This run uses the IHP SG13G2 PDK with a modified .lib file. The gates' delay, capacitance and power values were changed, so the results differ from those of the original IHP SG13G2. The other PDK files (.lef, .gds, wire RC) are unchanged.

File: config.mk
export PLATFORM = ihp-sg13g2
export DESIGN_NAME = flux_peak_detector_flat
export DESIGN_NICKNAME = d
export VERILOG_FILES = /design/src/rtl/flux_peak_detector_if.sv /design/src/rtl/flux_peak_detector.sv /design/src/flat_wrapper.sv
export SDC_FILE = /design/constraint.sdc
export NUM_CORES = 1
export LEC_CHECK = 0
export ABC_AREA = 0
export BUFFER_PORTS_ARGS = -buffer_cell sg13g2_buf_1
export CORE_ASPECT_RATIO = 0.5
export CORE_UTILIZATION = 43
export CTS_CLUSTER_DIAMETER = 200
export DETAILED_ROUTE_END_ITERATION = 8
export LIB_FILES = /design/modified/sg13g2_stdcell_typ_1p20V_25C.lib
export PLACE_DENSITY = 0.68
export SYNTH_ARGS = -nofsm -noshare
export SYNTH_HDL_FRONTEND = slang
export SYNTH_SLANG_ARGS = --single-unit
File: constraint.sdc
create_clock -name clk -period 3.7 [get_ports clk]
set_clock_uncertainty 0.2 [all_clocks]
set_input_delay 0.74 -clock clk [delete_from_list [all_inputs] [get_ports clk]]
set_output_delay 0.74 -clock clk [all_outputs]
set_load 0.1 [all_outputs]
File: src/rtl/flux_peak_detector_if.sv
// flux_peak_detector_if: sample stream into the peak detector and the
// per-transition event bus out of it. The slave modport is the detector;
// the master modport is the upstream filter / downstream timing side.
interface flux_peak_detector_if #(
  parameter int DATA_WIDTH     = 16,
  parameter int INTERVAL_WIDTH = 16
);
  logic signed [DATA_WIDTH-1:0] data_in;
  logic                         data_valid;
  logic                         flux_valid;
  logic                         flux_polarity;
  logic [DATA_WIDTH-2:0]        flux_peak;
  logic [INTERVAL_WIDTH-1:0]    flux_interval;

  modport master (
    output data_in, data_valid,
    input  flux_valid, flux_polarity, flux_peak, flux_interval
  );

  modport slave (
    input  data_in, data_valid,
    output flux_valid, flux_polarity, flux_peak, flux_interval
  );
endinterface

File: src/rtl/flux_peak_detector.sv
// flux_peak_detector: finds the peak of each above-threshold excursion of
// the filtered flux signal (with hysteresis and post-event holdoff) and
// emits one event per transition: polarity, peak magnitude and the
// distance in accepted samples from the previous emitted peak.
// Optional macro FLUX_PEAK_STATS_EN adds stats_clr / peak_count /
// reject_count event statistics.
module flux_peak_detector #(
  parameter int DATA_WIDTH     = 16,
  parameter int INTERVAL_WIDTH = 16
) (
  input  logic                  clk,
  input  logic                  reset,
  input  logic                  enable,
  input  logic [DATA_WIDTH-2:0] threshold,
  input  logic [DATA_WIDTH-2:0] hysteresis,
  input  logic [7:0]            holdoff,
`ifdef FLUX_PEAK_STATS_EN
  input  logic                  stats_clr,
  output logic [15:0]           peak_count,
  output logic [15:0]           reject_count,
`endif
  flux_peak_detector_if.slave   bus
);

  localparam int MAG_W = DATA_WIDTH - 1;

  typedef enum logic [1:0] {SEARCH, TRACK, HOLDOFF} state_t;

  state_t                    r_state;
  logic [MAG_W-1:0]          r_peak;
  logic                      r_pol;
  logic [7:0]                r_hold;
  logic                      r_have_last;
  logic [INTERVAL_WIDTH-1:0] r_dist;
  logic [INTERVAL_WIDTH-1:0] r_age;
  logic [INTERVAL_WIDTH-1:0] r_cand_int;
  logic                      r_flux_valid;
  logic                      r_flux_polarity;
  logic [MAG_W-1:0]          r_flux_peak;
  logic [INTERVAL_WIDTH-1:0] r_flux_interval;

  logic                      w_accept;
  logic                      w_sign;
  logic [DATA_WIDTH-1:0]     w_din;
  logic [DATA_WIDTH-1:0]     w_neg;
  logic [MAG_W-1:0]          w_mag;
  logic [MAG_W-1:0]          w_floor;
  logic                      w_start;
  logic                      w_same;
  logic                      w_update;
  logic                      w_term;
  logic [INTERVAL_WIDTH-1:0] w_dist_cur;
  logic [INTERVAL_WIDTH-1:0] w_age_cur;

  // Magnitude, hysteresis floor and per-sample decision terms.
  always_comb begin
    w_accept = enable & bus.data_valid;
    w_din    = bus.data_in;
    w_sign   = w_din[DATA_WIDTH-1];
    w_neg    = (~w_din) + DATA_WIDTH'(1);
    w_mag    = w_din[MAG_W-1:0];
    if (w_sign) begin
      // Only the most negative input still has its top bit set after negation.
      w_mag = w_neg[DATA_WIDTH-1] ? '1 : w_neg[MAG_W-1:0];
    end
    w_floor    = (r_peak > hysteresis) ? (r_peak - hysteresis) : '0;
    w_start    = (w_mag >= threshold);
    w_same     = (r_pol == ~w_sign);
    w_update   = w_accept && (r_state == TRACK) && w_same && (w_mag > r_peak);
    w_term     = w_accept && (r_state == TRACK) && !w_update &&
                 (!w_same || (w_mag < w_floor));
    w_dist_cur = (r_dist == '1) ? r_dist : r_dist + INTERVAL_WIDTH'(1);
    w_age_cur  = (r_age  == '1) ? r_age  : r_age  + INTERVAL_WIDTH'(1);
  end

  // Detection FSM with registered event outputs.
  // Intervals are kept as saturating distances (last emitted peak -> current
  // sample, candidate peak -> current sample) rather than absolute indices,
  // so arbitrarily long gaps saturate without a wide sample counter.
  always_ff @(posedge clk) begin
    if (reset) begin
      r_state         <= SEARCH;
      r_peak          <= '0;
      r_pol           <= 1'b0;
      r_hold          <= '0;
      r_have_last     <= 1'b0;
      r_dist          <= '0;
      r_age           <= '0;
      r_cand_int      <= '0;
      r_flux_valid    <= 1'b0;
      r_flux_polarity <= 1'b0;
      r_flux_peak     <= '0;
      r_flux_interval <= '0;
    end else begin
      r_flux_valid <= 1'b0;
      if (!enable) begin
        r_state     <= SEARCH;
        r_have_last <= 1'b0;
      end else if (bus.data_valid) begin
        r_dist <= w_dist_cur;
        r_age  <= w_age_cur;
        case (r_state)
          SEARCH: begin
            if (w_start) begin
              r_state    <= TRACK;
              r_peak     <= w_mag;
              r_pol      <= ~w_sign;
              r_cand_int <= w_dist_cur;
              r_age      <= '0;
            end
          end
          TRACK: begin
            if (w_update) begin
              r_peak     <= w_mag;
              r_cand_int <= w_dist_cur;
              r_age      <= '0;
            end else if (w_term) begin
              r_flux_valid    <= 1'b1;
              r_flux_polarity <= r_pol;
              r_flux_peak     <= r_peak;
              r_flux_interval <= r_have_last ? r_cand_int : '1;
              r_have_last     <= 1'b1;
              // The emitted peak becomes the new reference point.
              r_dist          <= w_age_cur;
              if (holdoff != '0) begin
                r_state <= HOLDOFF;
                r_hold  <= holdoff;
              end else if (w_start) begin
                r_state    <= TRACK;
                r_peak     <= w_mag;
                r_pol      <= ~w_sign;
                r_cand_int <= w_age_cur;
                r_age      <= '0;
              end else begin
                r_state <= SEARCH;
              end
            end
          end
          HOLDOFF: begin
            r_hold <= r_hold - 8'd1;
            if (r_hold <= 8'd1) begin
              r_state <= SEARCH;
            end
          end
          default: r_state <= SEARCH;
        endcase
      end
    end
  end

  assign bus.flux_valid    = r_flux_valid;
  assign bus.flux_polarity = r_flux_polarity;
  assign bus.flux_peak     = r_flux_peak;
  assign bus.flux_interval = r_flux_interval;

`ifdef FLUX_PEAK_STATS_EN
  logic [15:0] r_peak_count;
  logic [15:0] r_reject_count;
  logic        w_reject;

  assign w_reject = w_accept && (r_state == HOLDOFF) && w_start;

  // Saturating event / holdoff-reject counters; clear wins over increment.
  always_ff @(posedge clk) begin
    if (reset || stats_clr) begin
      r_peak_count   <= '0;
      r_reject_count <= '0;
    end else begin
      if (w_term && (r_peak_count != '1)) begin
        r_peak_count <= r_peak_count + 16'd1;
      end
      if (w_reject && (r_reject_count != '1)) begin
        r_reject_count <= r_reject_count + 16'd1;
      end
    end
  end

  assign peak_count   = r_peak_count;
  assign reject_count = r_reject_count;
`endif

endmodule

File: src/flat_wrapper.sv
// flat-port wrapper written by rule: the top's interface ports become plain ports
module flux_peak_detector_flat 
#(
  parameter int DATA_WIDTH     = 16,
  parameter int INTERVAL_WIDTH = 16
)
  (clk, reset, enable, threshold, hysteresis, holdoff, bus_data_in, bus_data_valid, bus_flux_valid, bus_flux_polarity, bus_flux_peak, bus_flux_interval);
  flux_peak_detector_if #(.DATA_WIDTH(DATA_WIDTH), .INTERVAL_WIDTH(INTERVAL_WIDTH)) bus_i ();
  input  logic clk;
  input  logic reset;
  input  logic enable;
  input  logic [DATA_WIDTH-2:0] threshold;
  input  logic [DATA_WIDTH-2:0] hysteresis;
  input  logic [7:0] holdoff;
  input wire logic [$bits(bus_i.data_in)-1:0] bus_data_in;
  input wire logic [$bits(bus_i.data_valid)-1:0] bus_data_valid;
  output wire logic [$bits(bus_i.flux_valid)-1:0] bus_flux_valid;
  output wire logic [$bits(bus_i.flux_polarity)-1:0] bus_flux_polarity;
  output wire logic [$bits(bus_i.flux_peak)-1:0] bus_flux_peak;
  output wire logic [$bits(bus_i.flux_interval)-1:0] bus_flux_interval;
  assign bus_i.data_in = bus_data_in;
  assign bus_i.data_valid = bus_data_valid;
  assign bus_flux_valid = bus_i.flux_valid;
  assign bus_flux_polarity = bus_i.flux_polarity;
  assign bus_flux_peak = bus_i.flux_peak;
  assign bus_flux_interval = bus_i.flux_interval;
  flux_peak_detector #(.DATA_WIDTH(DATA_WIDTH), .INTERVAL_WIDTH(INTERVAL_WIDTH)) u_core (.clk(clk), .reset(reset), .enable(enable), .threshold(threshold), .hysteresis(hysteresis), .holdoff(holdoff), .bus(bus_i));
endmodule
File: ihp-sg13g2_excerpts/config.mk
# Excerpt of ihp-sg13g2/config.mk
# A value set with ?= is a default, which the design's own settings replace.
export DONT_USE_CELLS += \
sg13g2_lgcp_1 \
sg13g2_sighold \
sg13g2_slgcp_1 \
sg13g2_dfrbp_2
export IO_PLACER_V ?= Metal2
export IO_PLACER_H ?= Metal3
export CORE_MARGIN ?= 17.5
export PLACE_DENSITY ?= 0.65
export MIN_ROUTING_LAYER    ?= Metal2
export MAX_ROUTING_LAYER    ?= Metal5
File: ihp-sg13g2_excerpts/tech.lef
# Excerpt of ihp-sg13g2/lef/sg13g2_tech.lef
LAYER Metal1
  TYPE ROUTING ;
  DIRECTION HORIZONTAL ;
  PITCH 0.42 ;
  WIDTH 0.16 ;
END Metal1
LAYER Metal2
  TYPE ROUTING ;
  DIRECTION VERTICAL ;
  PITCH 0.48 ;
  WIDTH 0.20 ;
END Metal2
LAYER Metal3
  TYPE ROUTING ;
  DIRECTION HORIZONTAL ;
  PITCH 0.42 ;
  WIDTH 0.20 ;
END Metal3
LAYER Metal4
  TYPE ROUTING ;
  DIRECTION VERTICAL ;
  PITCH 0.48 ;
  WIDTH 0.20 ;
END Metal4
LAYER Metal5
  TYPE ROUTING ;
  DIRECTION HORIZONTAL ;
  PITCH 0.42 ;
  WIDTH 0.20 ;
END Metal5
# Excerpt of ihp-sg13g2/lef/sg13g2_stdcell.lef
SITE CoreSite
  CLASS CORE ;
  SIZE 0.48 BY 3.78 ;
END CoreSite
File: ihp-sg13g2_excerpts/setRC.tcl
# Excerpt of ihp-sg13g2/setRC.tcl
# Resistance in kohm and capacitance in pF, per um of wire. Final timing uses extracted values instead.
set_layer_rc -layer Metal2 -resistance 2.53519E-03 -capacitance 1.69121E-04
set_layer_rc -layer Metal3 -resistance 1.54329E-03 -capacitance 1.82832E-04
set_layer_rc -layer Metal4 -resistance 6.31424E-04 -capacitance 1.66454E-04
set_layer_rc -layer Metal5 -resistance 6.84051E-04 -capacitance 8.57431E-05
set_wire_rc -signal -resistance 2.07259E-03 -capacitance 1.73072E-04
set_wire_rc -clock -resistance 2.48603E-03 -capacitance 1.44812E-04
File: ihp-sg13g2_excerpts/modified/cells.lib
/* modified .lib: these are not the original PDK's values */
/* An excerpt, not the whole library; the values are the modified ones that the flow read. Cells:
   for some kinds of gate, the type with the most total area after synthesis of the first run. It
   also covers part of the worst setup path after layout of the first run. Some of that path's arcs
   have their delay table, with only the index points near the path's slews and loads. Where several
   tables fit an arc's edges, the slowest sets its delay; tables that set no delay on this path are
   left out. Further tables are examples, with their first few index points only. Other cells,
   attributes and tables are omitted. */
/* /design/modified/sg13g2_stdcell_typ_1p20V_25C.lib (modified) */
library (sg13g2_stdcell_typ_1p20V_25C) {
  delay_model : table_lookup;
  capacitive_load_unit (1,pf);
  leakage_power_unit : "1pW";
  time_unit : "1ns";
  voltage_unit : "1V";
  nom_voltage : 1.2;
  power_lut_template (POWER_7x7ds1) {
    variable_1 : input_transition_time;
    variable_2 : total_output_net_capacitance;
  }
  lu_table_template (TIMING_DELAY_7x7ds1) {
    variable_1 : input_net_transition;
    variable_2 : total_output_net_capacitance;
  }
  power_lut_template (passive_POWER_7x1ds1) {
    variable_1 : input_transition_time;
  }
  cell (sg13g2_a21o_1) {
    area : 12.7008;
    pin (X) {
      direction : "output";
      function : "((A1*A2)+B1)";
      timing () {
        related_pin : "B1";
        timing_sense : positive_unate;
        timing_type : combinational;
        when : "(A1 * !A2)";
        cell_fall (TIMING_DELAY_7x7ds1) {
          index_1 ("0.0186, 0.0966");
          index_2 ("0.001, 0.0234");
          values ( \
            "0.142422, 0.24451", \
            "0.193629, 0.296305" \
          );
        }
      }
    }
    pin (A1) {
      direction : "input";
      capacitance : 0.00192948;
    }
    pin (A2) {
      direction : "input";
      capacitance : 0.00199321;
    }
    pin (B1) {
      direction : "input";
      capacitance : 0.00186846;
    }
  }
  cell (sg13g2_a21oi_1) {
    area : 9.072;
    cell_leakage_power : 108.753;
    pin (Y) {
      direction : "output";
      function : "!((A1*A2)+B1)";
      internal_power () {
        related_pin : "B1";
        rise_power (POWER_7x7ds1) {
          index_1 ("0.0186, 0.0966");
          index_2 ("0.001, 0.0234, 0.039");
          values ( \
            "0.00319693, 0.00383479, 0.00377594", \
            "0.00311219, 0.00348001, 0.00354848" \
          );
        }
      }
    }
    pin (A1) {
      direction : "input";
      capacitance : 0.00213988;
    }
    pin (A2) {
      direction : "input";
      capacitance : 0.00216514;
    }
    pin (B1) {
      direction : "input";
      capacitance : 0.00204359;
    }
  }
  cell (sg13g2_and2_1) {
    area : 9.072;
    cell_leakage_power : 107.336;
    pin (X) {
      direction : "output";
      function : "(A*B)";
      timing () {
        related_pin : "B";
        timing_sense : positive_unate;
        timing_type : combinational;
        cell_fall (TIMING_DELAY_7x7ds1) {
          index_1 ("0.0186, 0.0966");
          index_2 ("0.001, 0.0234");
          values ( \
            "0.0841794, 0.161612", \
            "0.133391, 0.212373" \
          );
        }
      }
    }
    pin (A) {
      direction : "input";
      capacitance : 0.0022883;
    }
    pin (B) {
      direction : "input";
      capacitance : 0.00228251;
    }
  }
  cell (sg13g2_buf_1) {
    area : 7.2576;
    cell_leakage_power : 58.468;
    pin (X) {
      direction : "output";
      function : "A";
    }
    pin (A) {
      direction : "input";
      capacitance : 0.00221812;
    }
  }
  cell (sg13g2_buf_8) {
    area : 23.5872;
    pin (X) {
      direction : "output";
      function : "A";
      timing () {
        related_pin : "A";
        timing_sense : positive_unate;
        timing_type : combinational;
        cell_fall (TIMING_DELAY_7x7ds1) {
          index_1 ("0.0186, 0.0966");
          index_2 ("0.001, 0.1872");
          values ( \
            "0.0718665, 0.146586", \
            "0.114226, 0.190324" \
          );
        }
      }
    }
    pin (A) {
      direction : "input";
      capacitance : 0.00839446;
    }
  }
  cell (sg13g2_dfrbpq_1) {
    area : 48.9888;
    cell_leakage_power : 285.889;
    pin (Q) {
      direction : "output";
      function : "IQ";
      timing () {
        related_pin : "CLK";
        timing_sense : non_unate;
        timing_type : rising_edge;
        cell_rise (TIMING_DELAY_7x7ds1) {
          index_1 ("0.0186, 0.0966");
          index_2 ("0.001, 0.0234");
          values ( \
            "0.237594, 0.336765", \
            "0.294702, 0.394747" \
          );
        }
      }
    }
    pin (CLK) {
      direction : "input";
      capacitance : 0.00296356;
      internal_power () {
        rise_power (passive_POWER_7x1ds1) {
          index_1 ("0.0186, 0.0966, 0.174");
          values ( \
            "0.0145818, 0.0140719, 0.0141067" \
          );
        }
      }
    }
    pin (D) {
      direction : "input";
      capacitance : 0.00151899;
    }
    pin (RESET_B) {
      direction : "input";
      capacitance : 0.00544273;
    }
    ff (IQ,IQN) {
      clear : "RESET_B'";
      clocked_on : "CLK";
      next_state : "D";
    }
  }
  cell (sg13g2_inv_1) {
    area : 5.4432;
    cell_leakage_power : 43.4722;
    pin (Y) {
      direction : "output";
      function : "!(A)";
      timing () {
        related_pin : "A";
        timing_sense : negative_unate;
        timing_type : combinational;
        cell_rise (TIMING_DELAY_7x7ds1) {
          index_1 ("0.0186, 0.0966, 0.174");
          index_2 ("0.001, 0.0234, 0.039");
          values ( \
            "0.0322866, 0.133288, 0.201175", \
            "0.0625384, 0.199985, 0.270577", \
            "0.0776511, 0.252817, 0.331642" \
          );
        }
      }
    }
    pin (A) {
      direction : "input";
      capacitance : 0.00298215;
    }
  }
  cell (sg13g2_mux2_1) {
    area : 18.144;
    cell_leakage_power : 167.511;
    pin (X) {
      direction : "output";
      function : "(!S*A0)+(S*A1)";
      timing () {
        related_pin : "S";
        timing_sense : negative_unate;
        timing_type : combinational;
        when : "(A0 * !A1)";
        cell_fall (TIMING_DELAY_7x7ds1) {
          index_1 ("0.0186, 0.0966, 0.174");
          index_2 ("0.001, 0.0234, 0.039");
          values ( \
            "0.195436, 0.288604, 0.339544", \
            "0.242509, 0.335576, 0.386687", \
            "0.272505, 0.365406, 0.416727" \
          );
        }
      }
      internal_power () {
        related_pin : "S";
        rise_power (POWER_7x7ds1) {
          index_1 ("0.0186, 0.0966, 0.174");
          index_2 ("0.001, 0.0234");
          values ( \
            "0.0108921, 0.0113488", \
            "0.0107825, 0.0112161", \
            "0.0107451, 0.0110937" \
          );
        }
      }
    }
    pin (A0) {
      direction : "input";
      capacitance : 0.002002;
    }
    pin (A1) {
      direction : "input";
      capacitance : 0.00207692;
    }
    pin (S) {
      direction : "input";
      capacitance : 0.00363622;
    }
  }
  cell (sg13g2_nand2_1) {
    area : 7.2576;
    cell_leakage_power : 59.3093;
    pin (Y) {
      direction : "output";
      function : "!(A*B)";
    }
    pin (A) {
      direction : "input";
      capacitance : 0.00239532;
    }
    pin (B) {
      direction : "input";
      capacitance : 0.00247184;
    }
  }
  cell (sg13g2_nand2_2) {
    area : 10.8864;
    pin (Y) {
      direction : "output";
      function : "!(A*B)";
      timing () {
        related_pin : "B";
        timing_sense : negative_unate;
        timing_type : combinational;
        cell_fall (TIMING_DELAY_7x7ds1) {
          index_1 ("0.0186, 0.0966");
          index_2 ("0.001, 0.0468");
          values ( \
            "0.0338752, 0.134517", \
            "0.0579291, 0.171855" \
          );
        }
      }
    }
    pin (A) {
      direction : "input";
      capacitance : 0.00464104;
    }
    pin (B) {
      direction : "input";
      capacitance : 0.0047419;
    }
  }
  cell (sg13g2_nor2_1) {
    area : 7.2576;
    cell_leakage_power : 69.6557;
    pin (Y) {
      direction : "output";
      function : "!(A+B)";
    }
    pin (A) {
      direction : "input";
      capacitance : 0.00291905;
    }
    pin (B) {
      direction : "input";
      capacitance : 0.0028023;
    }
  }
  cell (sg13g2_nor4_2) {
    area : 21.7728;
    pin (Y) {
      direction : "output";
      function : "!(A+B+C+D)";
      timing () {
        related_pin : "B";
        timing_sense : negative_unate;
        timing_type : combinational;
        cell_rise (TIMING_DELAY_7x7ds1) {
          index_1 ("0.0186, 0.0966, 0.174");
          index_2 ("0.001, 0.0468");
          values ( \
            "0.148963, 0.533693", \
            "0.184481, 0.571071", \
            "0.207598, 0.600799" \
          );
        }
      }
    }
    pin (A) {
      direction : "input";
      capacitance : 0.00552852;
    }
    pin (B) {
      direction : "input";
      capacitance : 0.00548847;
    }
    pin (C) {
      direction : "input";
      capacitance : 0.00544518;
    }
    pin (D) {
      direction : "input";
      capacitance : 0.00531261;
    }
  }
  cell (sg13g2_o21ai_1) {
    area : 9.072;
    cell_leakage_power : 94.98;
    pin (Y) {
      direction : "output";
      function : "!((A1+A2)*B1)";
      timing () {
        related_pin : "A2";
        timing_sense : negative_unate;
        timing_type : combinational;
        cell_rise (TIMING_DELAY_7x7ds1) {
          index_1 ("0.0186, 0.0966");
          index_2 ("0.001, 0.0234, 0.039");
          values ( \
            "0.0637473, 0.235837, 0.352872", \
            "0.0958082, 0.274671, 0.39209" \
          );
        }
      }
    }
    pin (A1) {
      direction : "input";
      capacitance : 0.00296696;
    }
    pin (A2) {
      direction : "input";
      capacitance : 0.00293973;
    }
    pin (B1) {
      direction : "input";
      capacitance : 0.00282447;
    }
  }
  cell (sg13g2_or3_1) {
    area : 12.7008;
    cell_leakage_power : 79.2499;
    pin (X) {
      direction : "output";
      function : "(A+B+C)";
    }
    pin (A) {
      direction : "input";
      capacitance : 0.00225698;
    }
    pin (B) {
      direction : "input";
      capacitance : 0.00219904;
    }
    pin (C) {
      direction : "input";
      capacitance : 0.00209068;
    }
  }
  cell (sg13g2_or4_1) {
    area : 14.5152;
    pin (X) {
      direction : "output";
      function : "(A+B+C+D)";
      timing () {
        related_pin : "A";
        timing_sense : positive_unate;
        timing_type : combinational;
        cell_fall (TIMING_DELAY_7x7ds1) {
          index_1 ("0.0186, 0.0966, 0.174");
          index_2 ("0.001, 0.0234, 0.039");
          values ( \
            "0.208684, 0.306087, 0.352078", \
            "0.238011, 0.335391, 0.382187", \
            "0.259167, 0.357248, 0.403649" \
          );
        }
      }
    }
    pin (A) {
      direction : "input";
      capacitance : 0.00225143;
    }
    pin (B) {
      direction : "input";
      capacitance : 0.00217252;
    }
    pin (C) {
      direction : "input";
      capacitance : 0.00214402;
    }
    pin (D) {
      direction : "input";
      capacitance : 0.00207259;
    }
  }
  cell (sg13g2_tiehi) {
    area : 7.2576;
    cell_leakage_power : 34.259;
    pin (L_HI) {
      direction : "output";
      function : "1";
    }
  }
  cell (sg13g2_xor2_1) {
    area : 14.5152;
    cell_leakage_power : 186.665;
    pin (X) {
      direction : "output";
      function : "(A^B)";
      timing () {
        related_pin : "A";
        timing_sense : non_unate;
        timing_type : combinational;
        cell_rise (TIMING_DELAY_7x7ds1) {
          index_1 ("0.0186, 0.0966, 0.174");
          index_2 ("0.001, 0.0234");
          values ( \
            "0.0557899, 0.181134", \
            "0.0829726, 0.212579", \
            "0.0996075, 0.239048" \
          );
        }
      }
    }
    pin (A) {
      direction : "input";
      capacitance : 0.00614744;
    }
    pin (B) {
      direction : "input";
      capacitance : 0.0054951;
    }
  }
}
# results with the modified .lib
=== After elaboration in Yosys (flattened, before gate mapping) ===
Index checks and enable logic that the tools add are counted.

* Add/subtract/negate cells: 5
* Multiply operators: 0
* Div/mod/pow operators: 0
* $lt $le $gt $ge: 5
* Equal/unequal tests: 14
* Shift operators: 0
* Mux-type cells: 42
* Bitwise gates (word level): 7
* Reduce and logical (&&, ||, !) cells: 22

{| class="wikitable"
|+ Operators with widths
! operator !! count
|-
| 2-to-1 mux 16 bit || 15
|-
| 2-to-1 mux 15 bit || 7
|-
| case mux 16 bit (2 select lines) || 2
|-
| adder 16 x 1 -> 16 bit (second input constant) || 3
|-
| == test 16 bit (second input constant) || 2
|-
| greater-than comparator 15 bit || 2
|-
| case mux 15 bit (2 select lines) || 1
|-
| 2-to-1 mux 8 bit || 3
|-
| NOT 16 bit || 1
|-
| case mux 8 bit (2 select lines) || 1
|-
| >= comparator 15 bit || 1
|-
| < comparator 15 bit || 1
|-
| AND reduction 5 bit || 3
|-
| subtractor 15 bit || 1
|-
| AND reduction 6 bit || 2
|-
| 2-to-1 mux 2 bit || 5
|-
| less-or-equal comparator 8 x 1 -> 1 bit (second input constant) || 1
|-
| nonzero test 8 bit || 1
|-
| subtractor 8 x 1 -> 8 bit (second input constant) || 1
|-
| AND reduction 7 bit || 1
|-
| 2-to-1 mux 1 bit || 6
|-
| inequality test 2 x 1 -> 1 bit (second input constant) || 3
|-
| inequality test 2 bit (second input constant) || 3
|-
| inequality test 3 x 1 -> 1 bit (second input constant) || 2
|-
| other kinds (17) || 27
|}

* Register bits: 108
* Latch bits: 0
* Bits in writable memories: 0
* ROM bits: 0
* Output and inout port bits: 33
* Word-level logic and storage cells: 107
* Memories kept: 0

=== Depth between registers and ports, before layout ===
Gate-level depths: netlist of the first run.

* Depth after elaboration: 12
* Gate-level depth with buffers: 20
* Mapped depth without buffers: 12

=== Least setup slack after synthesis of the first run ===
No wires, ideal clock.

* Kind: input to register
* Start: input port bus_data_in[0]
* End: register u_core.r_dist[9]
* Data arrival time: 3.514 ns
* Required time: 3.262 ns
* Path slack: -0.252 ns
* Stages on the path: 18
* Cell sequence: buf_4 > or4_1 > buf_4 > nor3_2 > buf_8 > nand3b_1 > a22oi_1 > buf_8 > and2_1 > a22oi_1 > and4_1 > a22oi_1 > a221oi_1 > buf_4 > nor4_2 > buf_4 > mux2_1 > a221oi_1

* Cells in the longest elaborated chain, start to end: 12

{| class="wikitable"
|+ RTL lines
! element !! line !! text
|-
| start, declared || flat_wrapper.sv:15 || <nowiki>input wire logic [$bits(bus_i.data_in)-1:0] bus_data_in;</nowiki>
|-
| NOT 16 bit || flux_peak_detector.sv:60 || <nowiki>w_neg = (~w_din) + DATA_WIDTH'(1);</nowiki>
|-
| adder 16 x 1 -> 16 bit || flux_peak_detector.sv:60 ||
|-
| 2-to-1 mux 15 bit || flux_peak_detector.sv:64 || <nowiki>w_mag = w_neg[DATA_WIDTH-1] ? '1 : w_neg[MAG_W-1:0];</nowiki>
|-
| 2-to-1 mux 15 bit (*) || flux_peak_detector.sv:62 || <nowiki>if (w_sign) begin</nowiki>
|-
| greater-than comparator 15 bit || flux_peak_detector.sv:69 || <nowiki>w_update = w_accept && (r_state == TRACK) && w_same && (w_mag > r_peak);</nowiki>
|-
| logical AND 1 bit || flux_peak_detector.sv:69 ||
|-
| logical NOT 1 bit || flux_peak_detector.sv:70 || <nowiki>w_term = w_accept && (r_state == TRACK) && !w_update &&</nowiki>
|-
| logical AND 1 bit (2 in a row) || flux_peak_detector.sv:70 ||
|-
| 2-to-1 mux 16 bit || flux_peak_detector.sv:117 || <nowiki>end else if (w_term) begin</nowiki>
|-
| 2-to-1 mux 16 bit (*) || flux_peak_detector.sv:113 || <nowiki>if (w_update) begin</nowiki>
|-
| 2-to-1 mux 16 bit (*) || flux_peak_detector.sv:102 || <nowiki>case (r_state)</nowiki>
|-
| end signal, assigned || flux_peak_detector.sv:100 || <nowiki>r_dist <= w_dist_cur;</nowiki>
|-
| end signal, assigned || flux_peak_detector.sv:124 || <nowiki>r_dist <= w_age_cur;</nowiki>
|-
| end, declared || flux_peak_detector.sv:34 || <nowiki>logic [INTERVAL_WIDTH-1:0] r_dist;</nowiki>
|}

Mark *: on every way between the ends. The rest lies on a longest branch, timed or not.
A chain may end at the register's enable or synchronous reset.

=== Final worst setup path of the first run ===
* Start: input port bus_data_in[1]
* End: register u_core.r_flux_interval[7] (netlist: u_core.bus.flux_interval[7])

* Cells in the longest elaborated chain, start to end: 10

{| class="wikitable"
|+ RTL lines
! element !! line !! text
|-
| NOT 16 bit || flux_peak_detector.sv:60 ||
|-
| adder 16 x 1 -> 16 bit || flux_peak_detector.sv:60 ||
|-
| 2-to-1 mux 15 bit || flux_peak_detector.sv:64 ||
|-
| 2-to-1 mux 15 bit (*) || flux_peak_detector.sv:62 ||
|-
| greater-than comparator 15 bit || flux_peak_detector.sv:69 ||
|-
| logical AND 1 bit || flux_peak_detector.sv:69 ||
|-
| logical NOT 1 bit || flux_peak_detector.sv:70 ||
|-
| logical AND 1 bit (2 in a row) || flux_peak_detector.sv:70 ||
|-
| AND reduction 5 bit (no source line) (*) || n/a ||
|-
| end signal, assigned || flux_peak_detector.sv:121 || <nowiki>r_flux_interval <= r_have_last ? r_cand_int : '1;</nowiki>
|-
| end, declared || flux_peak_detector.sv:40 || <nowiki>logic [INTERVAL_WIDTH-1:0] r_flux_interval;</nowiki>
|}

Marked as above.

=== Cells and area after synthesis of the first run, for the excerpt's cell types ===
{| class="wikitable"
|+ Cells by type
! cell type !! count !! area (µm²)
|-
| dfrbpq_1 || 108 || 5,290.8
|-
| mux2_1 || 94 || 1,705.5
|-
| a21oi_1 || 113 || 1,025.1
|-
| nor2_1 || 125 || 907.2
|-
| o21ai_1 || 96 || 870.9
|-
| nand2_1 || 79 || 573.4
|-
| buf_1 || 67 || 486.3
|-
| xor2_1 || 24 || 348.4
|-
| inv_1 || 62 || 337.5
|-
| and2_1 || 29 || 263.1
|-
| a21o_1 || 17 || 215.9
|-
| or3_1 || 16 || 203.2
|-
| buf_8 || 8 || 188.7
|-
| nor4_2 || 8 || 174.2
|-
| or4_1 || 6 || 87.1
|-
| tiehi || 1 || 7.3
|-
| other types (24) || 432 || 4,672.8
|-
| total || 1,285 || 17,357.3
|}

=== Cell delays on the worst setup path of the routed design of the first run ===
With extracted wires. A load is pins plus wire; the timer also models wire resistance, so a delay can differ from the table's value at that load.

* Kind: input to register
* Input arrival: 0.7400 ns

{| class="wikitable"
|+ Arc by arc
! cell type !! arc !! edges !! input wire delay (ns) !! input transition (ns) !! load (pF) !! arc delay (ns)
|-
| buf_1 || A -> X || fall -> fall || 0.0000 || 0.0000 || 0.0057 || 0.0642
|-
| or4_1 || A -> X || fall -> fall || 0.0000 || 0.0301 || 0.0273 || 0.3216
|-
| or3_1 || C -> X || fall -> fall || 0.0007 || 0.1291 || 0.0193 || 0.2384
|-
| buf_4 || A -> X || fall -> fall || 0.0003 || 0.0965 || 0.0106 || 0.1215
|-
| o21ai_1 || A2 -> Y || fall -> rise || 0.0001 || 0.0293 || 0.0094 || 0.1332
|-
| mux2_1 || S -> X || rise -> fall || 0.0001 || 0.1362 || 0.0108 || 0.2984
|-
| and2_1 || B -> X || fall -> fall || 0.0002 || 0.0807 || 0.0041 || 0.1342
|-
| a21o_1 || B1 -> X || fall -> fall || 0.0000 || 0.0357 || 0.0135 || 0.2105
|-
| or4_1 || A -> X || fall -> fall || 0.0001 || 0.0927 || 0.0119 || 0.2840
|-
| o21ai_1 || A1 -> Y || fall -> rise || 0.0002 || 0.0784 || 0.0042 || 0.1213
|-
| o21ai_1 || A2 -> Y || rise -> fall || 0.0000 || 0.0960 || 0.0091 || 0.1098
|-
| buf_2 || A -> X || fall -> fall || 0.0001 || 0.0997 || 0.0084 || 0.1236
|-
| nor4_2 || B -> Y || fall -> rise || 0.0001 || 0.0323 || 0.0129 || 0.2552
|-
| buf_2 || A -> X || rise -> rise || 0.0001 || 0.2331 || 0.0080 || 0.1623
|-
| nand2_2 || B -> Y || rise -> fall || 0.0002 || 0.0422 || 0.0142 || 0.0712
|-
| buf_8 || A -> X || fall -> fall || 0.0002 || 0.0783 || 0.0466 || 0.1223
|-
| buf_4 || A -> X || fall -> fall || 0.0013 || 0.0383 || 0.0177 || 0.0952
|-
| buf_16 || A -> X || fall -> fall || 0.0001 || 0.0323 || 0.0465 || 0.0884
|-
| buf_8 || A -> X || fall -> fall || 0.0005 || 0.0281 || 0.0093 || 0.0804
|-
| mux2_1 || S -> X || fall -> rise || 0.0001 || 0.0222 || 0.0033 || 0.1750
|}

* Data arrival time: 3.9549 ns
* Required time: 3.5632 ns
* Path slack: -0.3918 ns

# results with the modified .lib
==> key figures, run 1 <==
Synthesis
  • YS warnings: 1
  • Top-area cell type share of the netlist area: 0.3048
  • Cell taking the most area after synthesis: dfrbpq_1
  • Cell count after synthesis: around 1.3k
  • Post-synthesis simple-gate area fraction: 0.3035
  • Mapped cell area: between 0.015 and 0.02 sq mm
  • Synth top cells by count: nor2_1 (125), a21oi_1 (113), dfrbpq_1 (108)
  • Xor/xnor cell area share of the yosys netlist: 0.03847
  • Register area share after synthesis: 0.3048
  • Compound-cell area share of the yosys netlist: 0.1657
  • Avg Cell Area, Syn: 13.51 sq um
  • Synth Flop Type: dfrbpq_1
  • Yosys cell types: 40
  • Multiplexer share of the synthesized area: 0.09826
  • Largest cells by area after synthesis: dfrbpq_1 (30%), mux2_1 (9.8%), a21oi_1 (5.9%)
  • Largest family of logic cells by synthesized area: simple AND/OR/NAND/NOR gates
  • Cell with the most instances after synthesis: nor2_1
  • Synth Register Bits: 108

Global routing
  • GRT Total Usage: 0.09290
  • Vias in the first global route: around 10k
  • Grt total ovfl: 0
  • Largest net degree at the start of global routing: 17
  • Antenna violations before repair: 0
  • First-pass GRT wire length: 64.65 mm

Timing
  • Finish-stage setup viols: between 100 and 150
  • Max Slew Vio Count: 0
  • Period utilisation layout: 1.106
  • RSZ-0062 raised after global routing: yes
  • Fmax: 244.4 MHz
  • Hold_ws: roughly 220 ps
  • Worst Max-Slew Pin Slew: just under 500 ps
  • Final worst slack: -391.8 ps
  • Final min period: about 4100 ps
  • Relative slew slack: 0.8040
  • Hold Fails Final Rpt: 0
  • Max-fanout violation count: 1

Route
  • Routed wire per std cell: 23.13 um
  • Metal3 Routed Length: roughly 16 mm
  • Detailed Route WL: about 41 mm
  • Post-route ant nets: 0
  • # DRC: 0
  • Metal2 wire length: 22.79 mm
  • Metal4 wire length: between 2 and 2.5 mm
  • Post-DR vias/cell: 5.981
  • Initial DRC count: 778
  • First drt pass iteration count: 4
  • Via count: around 11k

Floorplanning
  • DIE AREA: about 0.057 sq mm
  • Rows: 37
  • Die width: 319.1 um
  • CORE AREA: a little under 0.04 sq mm
  • Die height: roughly 180 um
  • Initial Util: 0.4375
  • Tapcells: 0
  • Io pins: 91

Setup path
  • R2R depth: 19
  • Critical Path RT: 3560 ps
  • Worst Setup Path Type: in -> reg
  • Delay-heaviest family, CP: simple AND/OR/NAND/NOR gates
  • CP max stage cell: or4_1
  • Worst stage delay on the critical path: 320 ps
  • Worst path bufs/invs: 8
  • Worst setup EP type: flop
  • Crit path max fanout: 8
  • Crit path arrival time: roughly 4000 ps
  • Crit-path cells: buf_1 > or4_1 > or3_1 > buf_4 > o21ai_1 > mux2_1 > and2_1 > a21o_1 > or4_1 > o21ai_1 > o21ai_1 > buf_2 > nor4_2 > buf_2 > nand2_2 > buf_8 > buf_4 > buf_16 > buf_8 > mux2_1
  • Worst setup SP type: input pin
  • CP Depth: 20
  • Top cell by count, worst path: o21ai_1
  • Worst R2R Setup Slack: -150 ps

Placement
  • Detailed placement HPWL: between 30 and 40 mm
  • Post-DP Area: between 0.02 and 0.025 sq mm
  • DP Worst Slack: -719.5 ps
  • GP Congestion: ~0.46
  • # port buffers: 90

Cells and area
  • # diodes: 0
  • Final #Nets: around 1.8k
  • Area growth, synth to finish: 28.34%
  • Final Cell Area: ~0.022 sq mm
  • Register Area: around 0.0053 sq mm
  • Fill cell count: around 2.3k
  • Multi-input logic area: between 0.01 and 0.015 sq mm
  • Share of layout cells above drive strength 1: 0.09489

Power and ir drop
  • Power Density: roughly 170 mW/mm^2
  • Worst VDD drop: roughly 2.4 mV
  • Leak: 730.1 nW

Run status
  • Failing checks: max-fanout violations, negative setup slack
  • Status: finished, violations left

Clock tree
  • CTS max path bufs: 2
  • Clock sinks: approximately 110
  • Worst-Skew Late Latency: between 200 and 300 ps
  • TritonCTS Buffers: 17
  • Worst-path clk slew: approximately 30 ps
  • Root Driver: buf_16
  • CTS H-tree depth: 4
  • CTS tree: done

Min path
  • Min-Delay Path Class: reg -> reg
  • Hold path depth: 2

Run
  • Max-cap violations: 0
==> sequential cells by signal, summed over array words and instances (netlist names) <==
signal                    count
u_core.r_age                 16
u_core.r_dist                16
u_core.bus.flux_valid         1
u_core.r_have_last            1
u_core.bus.flux_interval     16
u_core.bus.flux_peak         15
u_core.r_pol                  1
u_core.r_cand_int            16
u_core.r_hold                 8
u_core.r_state                2
u_core.bus.flux_polarity      1
u_core.r_peak                15
==> per-stage QoR <==
step / TNS, ps / cells / total power [mW] / utilization
2_1_floorplan: -11900 / 1392 / 2.531 / -
3_3_place_gp: -44590 / 1679 / 2.681 / 0.5095
3_5_place_dp: -59920 / 1679 / 2.694 / 0.5095
4_1_cts: -11800 / 1737 / 3.776 / 0.5529
5_1_grt: -49520 / 1760 / 3.904 / 0.5615
6_report: -28760 / 1760 / 3.792 / 0.5615
==> tightest hold or removal path: cells and delay by family (launching register included) <==
family | cells | cell delay (ps)
DFF | 1 | 270
AOI/OAI and AO/OA | 1 | 50
and+or+nand+nor | 1 | 40
==> power breakdown <==
group	switching [mW]	internal, mW	total [mW]
Combinational	0.305	0.334	0.638
Clock	0.364	0.660	1.02
Sequential	0.0114	2.12	2.13
Total	0.680	3.11	3.79
==> layout by cell type (no fill, tap or decap), types with 17 or more instances in the layout <==
cell type  count
xnor2_1       22
buf_8         25
buf_1        385
mux2_1        94
a22oi_1       29
buf_16        26
a21oi_2       24
nor3_1        36
nand3_1       35
xor2_1        24
inv_1         66
buf_2         41
or2_1         19
nand4_1       18
o21ai_1       96
nor4_2        18
and2_1        28
nor2b_1       68
nand2_1       78
a21o_1        17
tiehi        108
nor2_1       124
a21oi_1       93
nand2b_1      40
nand3b_1      18
dfrbpq_1     108
a221oi_1      26
==> what timing repair did <==
item	in CTS	in global routing
pin swaps	34	33
setup buffers	39	30
gates resized for setup	81	41
endpoints found under the setup margin	107	108
hold buffers	0	0
==> per-layer routing <==
metal / vias to the layer above / part of all wire / global-route usage
Metal5: - / 0.00086 / 0
Metal4: 3 / 0.057 / 0.003806
Metal3: 425 / 0.38 / 0.1288
Metal2: 4707 / 0.56 / 0.2543
Metal1: 5391 / - / -
==> cells by family after synthesis <==
logic type / count (synthesis)
AND/OR/NAND/NOR: 568
AO/OA/AOI/OAI: 286
buffers and inverters: 182
flip-flops: 108
multiplexers: 94
XOR/XNOR: 46
other: 1
==> path summary, 6_finish.rpt <==
check / start / endpoint
max reg2reg: u_core.r_peak[1]$_SDFFE_PP0P_ / u_core.bus.flux_interval[7]$_SDFFE_PP0P_
max: bus_data_in[1] / u_core.bus.flux_interval[7]$_SDFFE_PP0P_
min: u_core.r_age[8]$_SDFFE_PP0P_ / u_core.r_age[8]$_SDFFE_PP0P_
min reg2reg: u_core.r_age[8]$_SDFFE_PP0P_ / u_core.r_age[8]$_SDFFE_PP0P_
==> final cells by class <==
cell class / count / area share
tie: 108 / 0.03518
sequential: 108 / 0.2375
clock inverter: 4 / 0.0009774
inverter: 63 / 0.01547
timing repair buffer: 466 / 0.1908
multi-input combinational: 994 / 0.4854
clock buffer: 17 / 0.03461
Power figures use the tool's default switching activity.
==> inputs of run 2 (changes only) <==
--- a/config.mk
+++ b/config.mk
@@ -9,6 +9,7 @@
 export BUFFER_PORTS_ARGS = -buffer_cell sg13g2_buf_1
 export CORE_ASPECT_RATIO = 0.5
 export CORE_UTILIZATION = 43
+export CTS_BUF_LIST = sg13g2_buf_4 sg13g2_buf_8
 export CTS_CLUSTER_DIAMETER = 200
 export DETAILED_ROUTE_END_ITERATION = 8
 export LIB_FILES = /design/modified/sg13g2_stdcell_typ_1p20V_25C.lib
==> constraint.sdc (replaced) <==
create_clock -name clk -period 3.7 [get_ports clk]
set_clock_uncertainty 0.2 [all_clocks]
set_input_delay 0.925 -clock clk [delete_from_list [all_inputs] [get_ports clk]]
set_output_delay 0.925 -clock clk [all_outputs]
set_load 0.1 [all_outputs]
# results with the modified .lib
==> run 2 against run 1 <==
First-iteration DRC count fell by 7.1%. Clock power fell by 38%. Register-to-register slack barely moved. Worst setup slack got worse by 190 ps. Maximum frequency fell by 4.4%. Largest power group unchanged. Via count fell by 2.1%. Wire length fell by 3.1%. The run still ends with max-fanout violations, negative setup slack unresolved. Cell count fell by 0.17%. Cell area fell by 2.8%.
==> key figures, run 2 (synthesis results as in run 1) <==
Cells and area
  • Area growth, synth to finish: 24.70%
  • Share of layout cells above drive strength 1: 0.08936
  • Commonest non-fill, non-tap cell in the layout: buf_1
  • Most frequent cells in the layout: buf_1 (389), nor2_1 (122), dfrbpq_1 (108), tiehi (108), o21ai_1 (96)
  • Final #Nets: approximately 1.8k
  • # diodes: 0
  • Fill cell count: around 2.3k

Clock tree
  • Worst-path clk slew: 50 ps
  • CTS tree: done
  • Clock sinks: around 110
  • CTS H-tree depth: 4
  • Root Driver: buf_8
  • Hold buffers post-CTS: 0
  • CTS max path bufs: 2
  • TritonCTS Buffers: 17
  • Worst-Skew Late Latency: 280 ps

Route
  • Initial DRC count: 723
  • Via count: slightly above 10k
  • Routed wire per std cell: 22.46 um
  • Metal3 Routed Length: around 16 mm
  • Post-DR vias/cell: 5.867
  • First drt pass iteration count: 5
  • Metal4 wire length: around 1.9 mm
  • Post-route ant nets: 0
  • Highest Signal Layer: Metal5
  • # DRC: 0
  • Detailed Route WL: just under 40 mm
  • Metal2 wire length: 22.07 mm

Setup path
  • Top cell by count, worst path: a221oi_1
  • Worst Setup Path Type: in -> reg
  • CP Depth: 16
  • Crit path max fanout: 6
  • Crit-path cells: buf_16 > or4_1 > or3_1 > buf_1 > nor4_2 > or2_1 > a221oi_1 > nor2_1 > o21ai_1 > a221oi_1 > buf_2 > o21ai_1 > nor4_2 > buf_4 > mux2_1 > a221oi_1
  • Worst setup EP type: flop
  • R2R depth: 18
  • Worst stage delay on the critical path: between 300 and 400 ps
  • Crit path arrival time: 4090 ps
  • Worst R2R Setup Slack: -160 ps
  • Worst path bufs/invs: 4
  • R2r startpoint: u_core.r_peak[4]$_SDFFE_PP0P_
  • Critical R2R Capture: u_core.r_cand_int[13]$_SDFFE_PP0P_
  • Delay-heaviest family, CP: simple AND/OR/NAND/NOR gates
  • Worst setup SP type: input pin
  • Critical Path RT: about 3500 ps
  • CP max stage cell: or4_1

Power and ir drop
  • Leak: 743.6 nW
  • Power Density: about 160 mW/mm^2
  • Worst VDD drop: between 2 and 2.5 mV
  • Clock network power share: 0.188
  • Reg power frac: 0.628
  • NetSw: between 0.6 and 0.7 mW
  • Int Power: roughly 2.8 mW
  • Gate power share: 0.184
  • Sw Ratio: 0.1807

Timing
  • Hold Fails Final Rpt: 0
  • Final worst slack: -578.8 ps
  • Final min period: approximately 4300 ps
  • Relative slew slack: 0.8041
  • Max-fanout violation count: 1
  • Setup TNS: -40,710 ps
  • Worst Max-Slew Pin Slew: between 400 and 500 ps
  • Finish-stage setup viols: ~110
  • Hold_ws: 237.1 ps
  • Max Slew Vio Count: 0
  • RSZ-0062 raised after global routing: yes
  • Period utilisation layout: 1.156
  • Fmax: about 230 MHz

Min path
  • Min-Delay Path Class: reg -> reg
  • Hold path depth: 2
  • Hold Crit Endpoint: u_core.r_age[14]$_SDFFE_PP0P_
  • Hold Startpoint: u_core.r_age[14]$_SDFFE_PP0P_

Placement
  • # port buffers: 90
  • GP Congestion: approximately 0.46
  • Detailed placement HPWL: around 32 mm

Floorplanning
  • Rows: 37
  • Initial Util: 0.4375
  • DIE AREA: 0.05651 sq mm
  • Die height: 177.1 um
  • Die width: between 300 and 400 um
  • CORE AREA: 0.03968 sq mm
  • Tapcells: 0
  • Io pins: 91

Global routing
  • Vias in the first global route: between 9k and 10k
  • First-pass GRT wire length: ~62 mm
  • Antenna violations before repair: 0
  • Largest net degree at the start of global routing: 17
  • Grt total ovfl: 0
  • GRT Total Usage: 0.09039

Run
  • Max-cap violations: 0

Run status
  • Status: finished, violations left
  • Failing checks: max-fanout violations, negative setup slack
run 2: power by group through the flow:
stage	logic (mW)	clock network [mW]	registers [mW]
global placement	0.535	0	2.15
global route	0.678	0.697	2.12
detailed placement	0.548	0	2.15
floorplan	0.379	0	2.15
finish	0.622	0.637	2.12
CTS	0.573	0.656	2.12
run 2: per-stage QoR:
step | worst slack, ps | total power [mW] | cells | area [sq um] | utilization
after CTS | -395.1 | 3.351 | 1730 | 21080 | 0.5312
final | -578.8 | 3.383 | 1757 | 21650 | 0.5456
after floorplan | -407.9 | 2.531 | 1392 | 18260 | -
after global routing | -759.0 | 3.498 | 1757 | 21650 | 0.5456
after detailed placement | -891.2 | 2.698 | 1690 | 20240 | 0.5100
after global placement | -834.1 | 2.684 | 1689 | 20230 | 0.5099
run 2: worst register-to-register path: cells and delay by family (launching register included):
| kind | cells | stage delay, ps |
|---|---|---|
| AOI/OAI and AO/OA | 7 | 1330 |
| buffers and inverters | 7 | 970 |
| muxes | 1 | 220 |
| DFF | 1 | 320 |
| and+or+nand+nor | 3 | 640 |
run 2: per-layer routing:
layer   GRT usage  vias up
Metal5          0        -
Metal4  0.0007768        2
Metal3     0.1283      373
Metal2     0.2466     4561
Metal1          -     5372
run 2: worst max-delay path by stage:
stage | start | to | slack (ps)
2_1_floorplan | bus_data_in[0] | u_core.r_dist[9]$_SDFFE_PP0P_ | -410
3_3_place_gp | bus_data_in[1] | u_core.r_cand_int[6]$_SDFFE_PP0P_ | -830
3_5_place_dp | bus_data_in[1] | u_core.r_cand_int[1]$_SDFFE_PP0P_ | -890
4_1_cts | bus_data_in[0] | u_core.r_dist[9]$_SDFFE_PP0P_ | -400
5_1_grt | bus_data_in[0] | u_core.r_dist[9]$_SDFFE_PP0P_ | -760
6_report | bus_data_in[0] | u_core.r_dist[9]$_SDFFE_PP0P_ | -580
run 2: layout make-up:
type                    count  area, sq um  share of cell area
clock buffers              17        401.0             0.01852
clock inverters             4        21.77            0.001006
multi-input cells         994        10760              0.4972
tie cells                 108        783.8             0.03621
repair buffers            463         4035              0.1864
inverters                  63        350.2             0.01618
flip-flops and latches    108         5291              0.2444
run 2: what timing repair did:
action / CTS / global route
gates resized for setup: 51 / 58
pin swaps: 18 / 32
setup endpoints to repair: 108 / 108
gates cloned: 0 / 0
setup buffers: 21 / 29
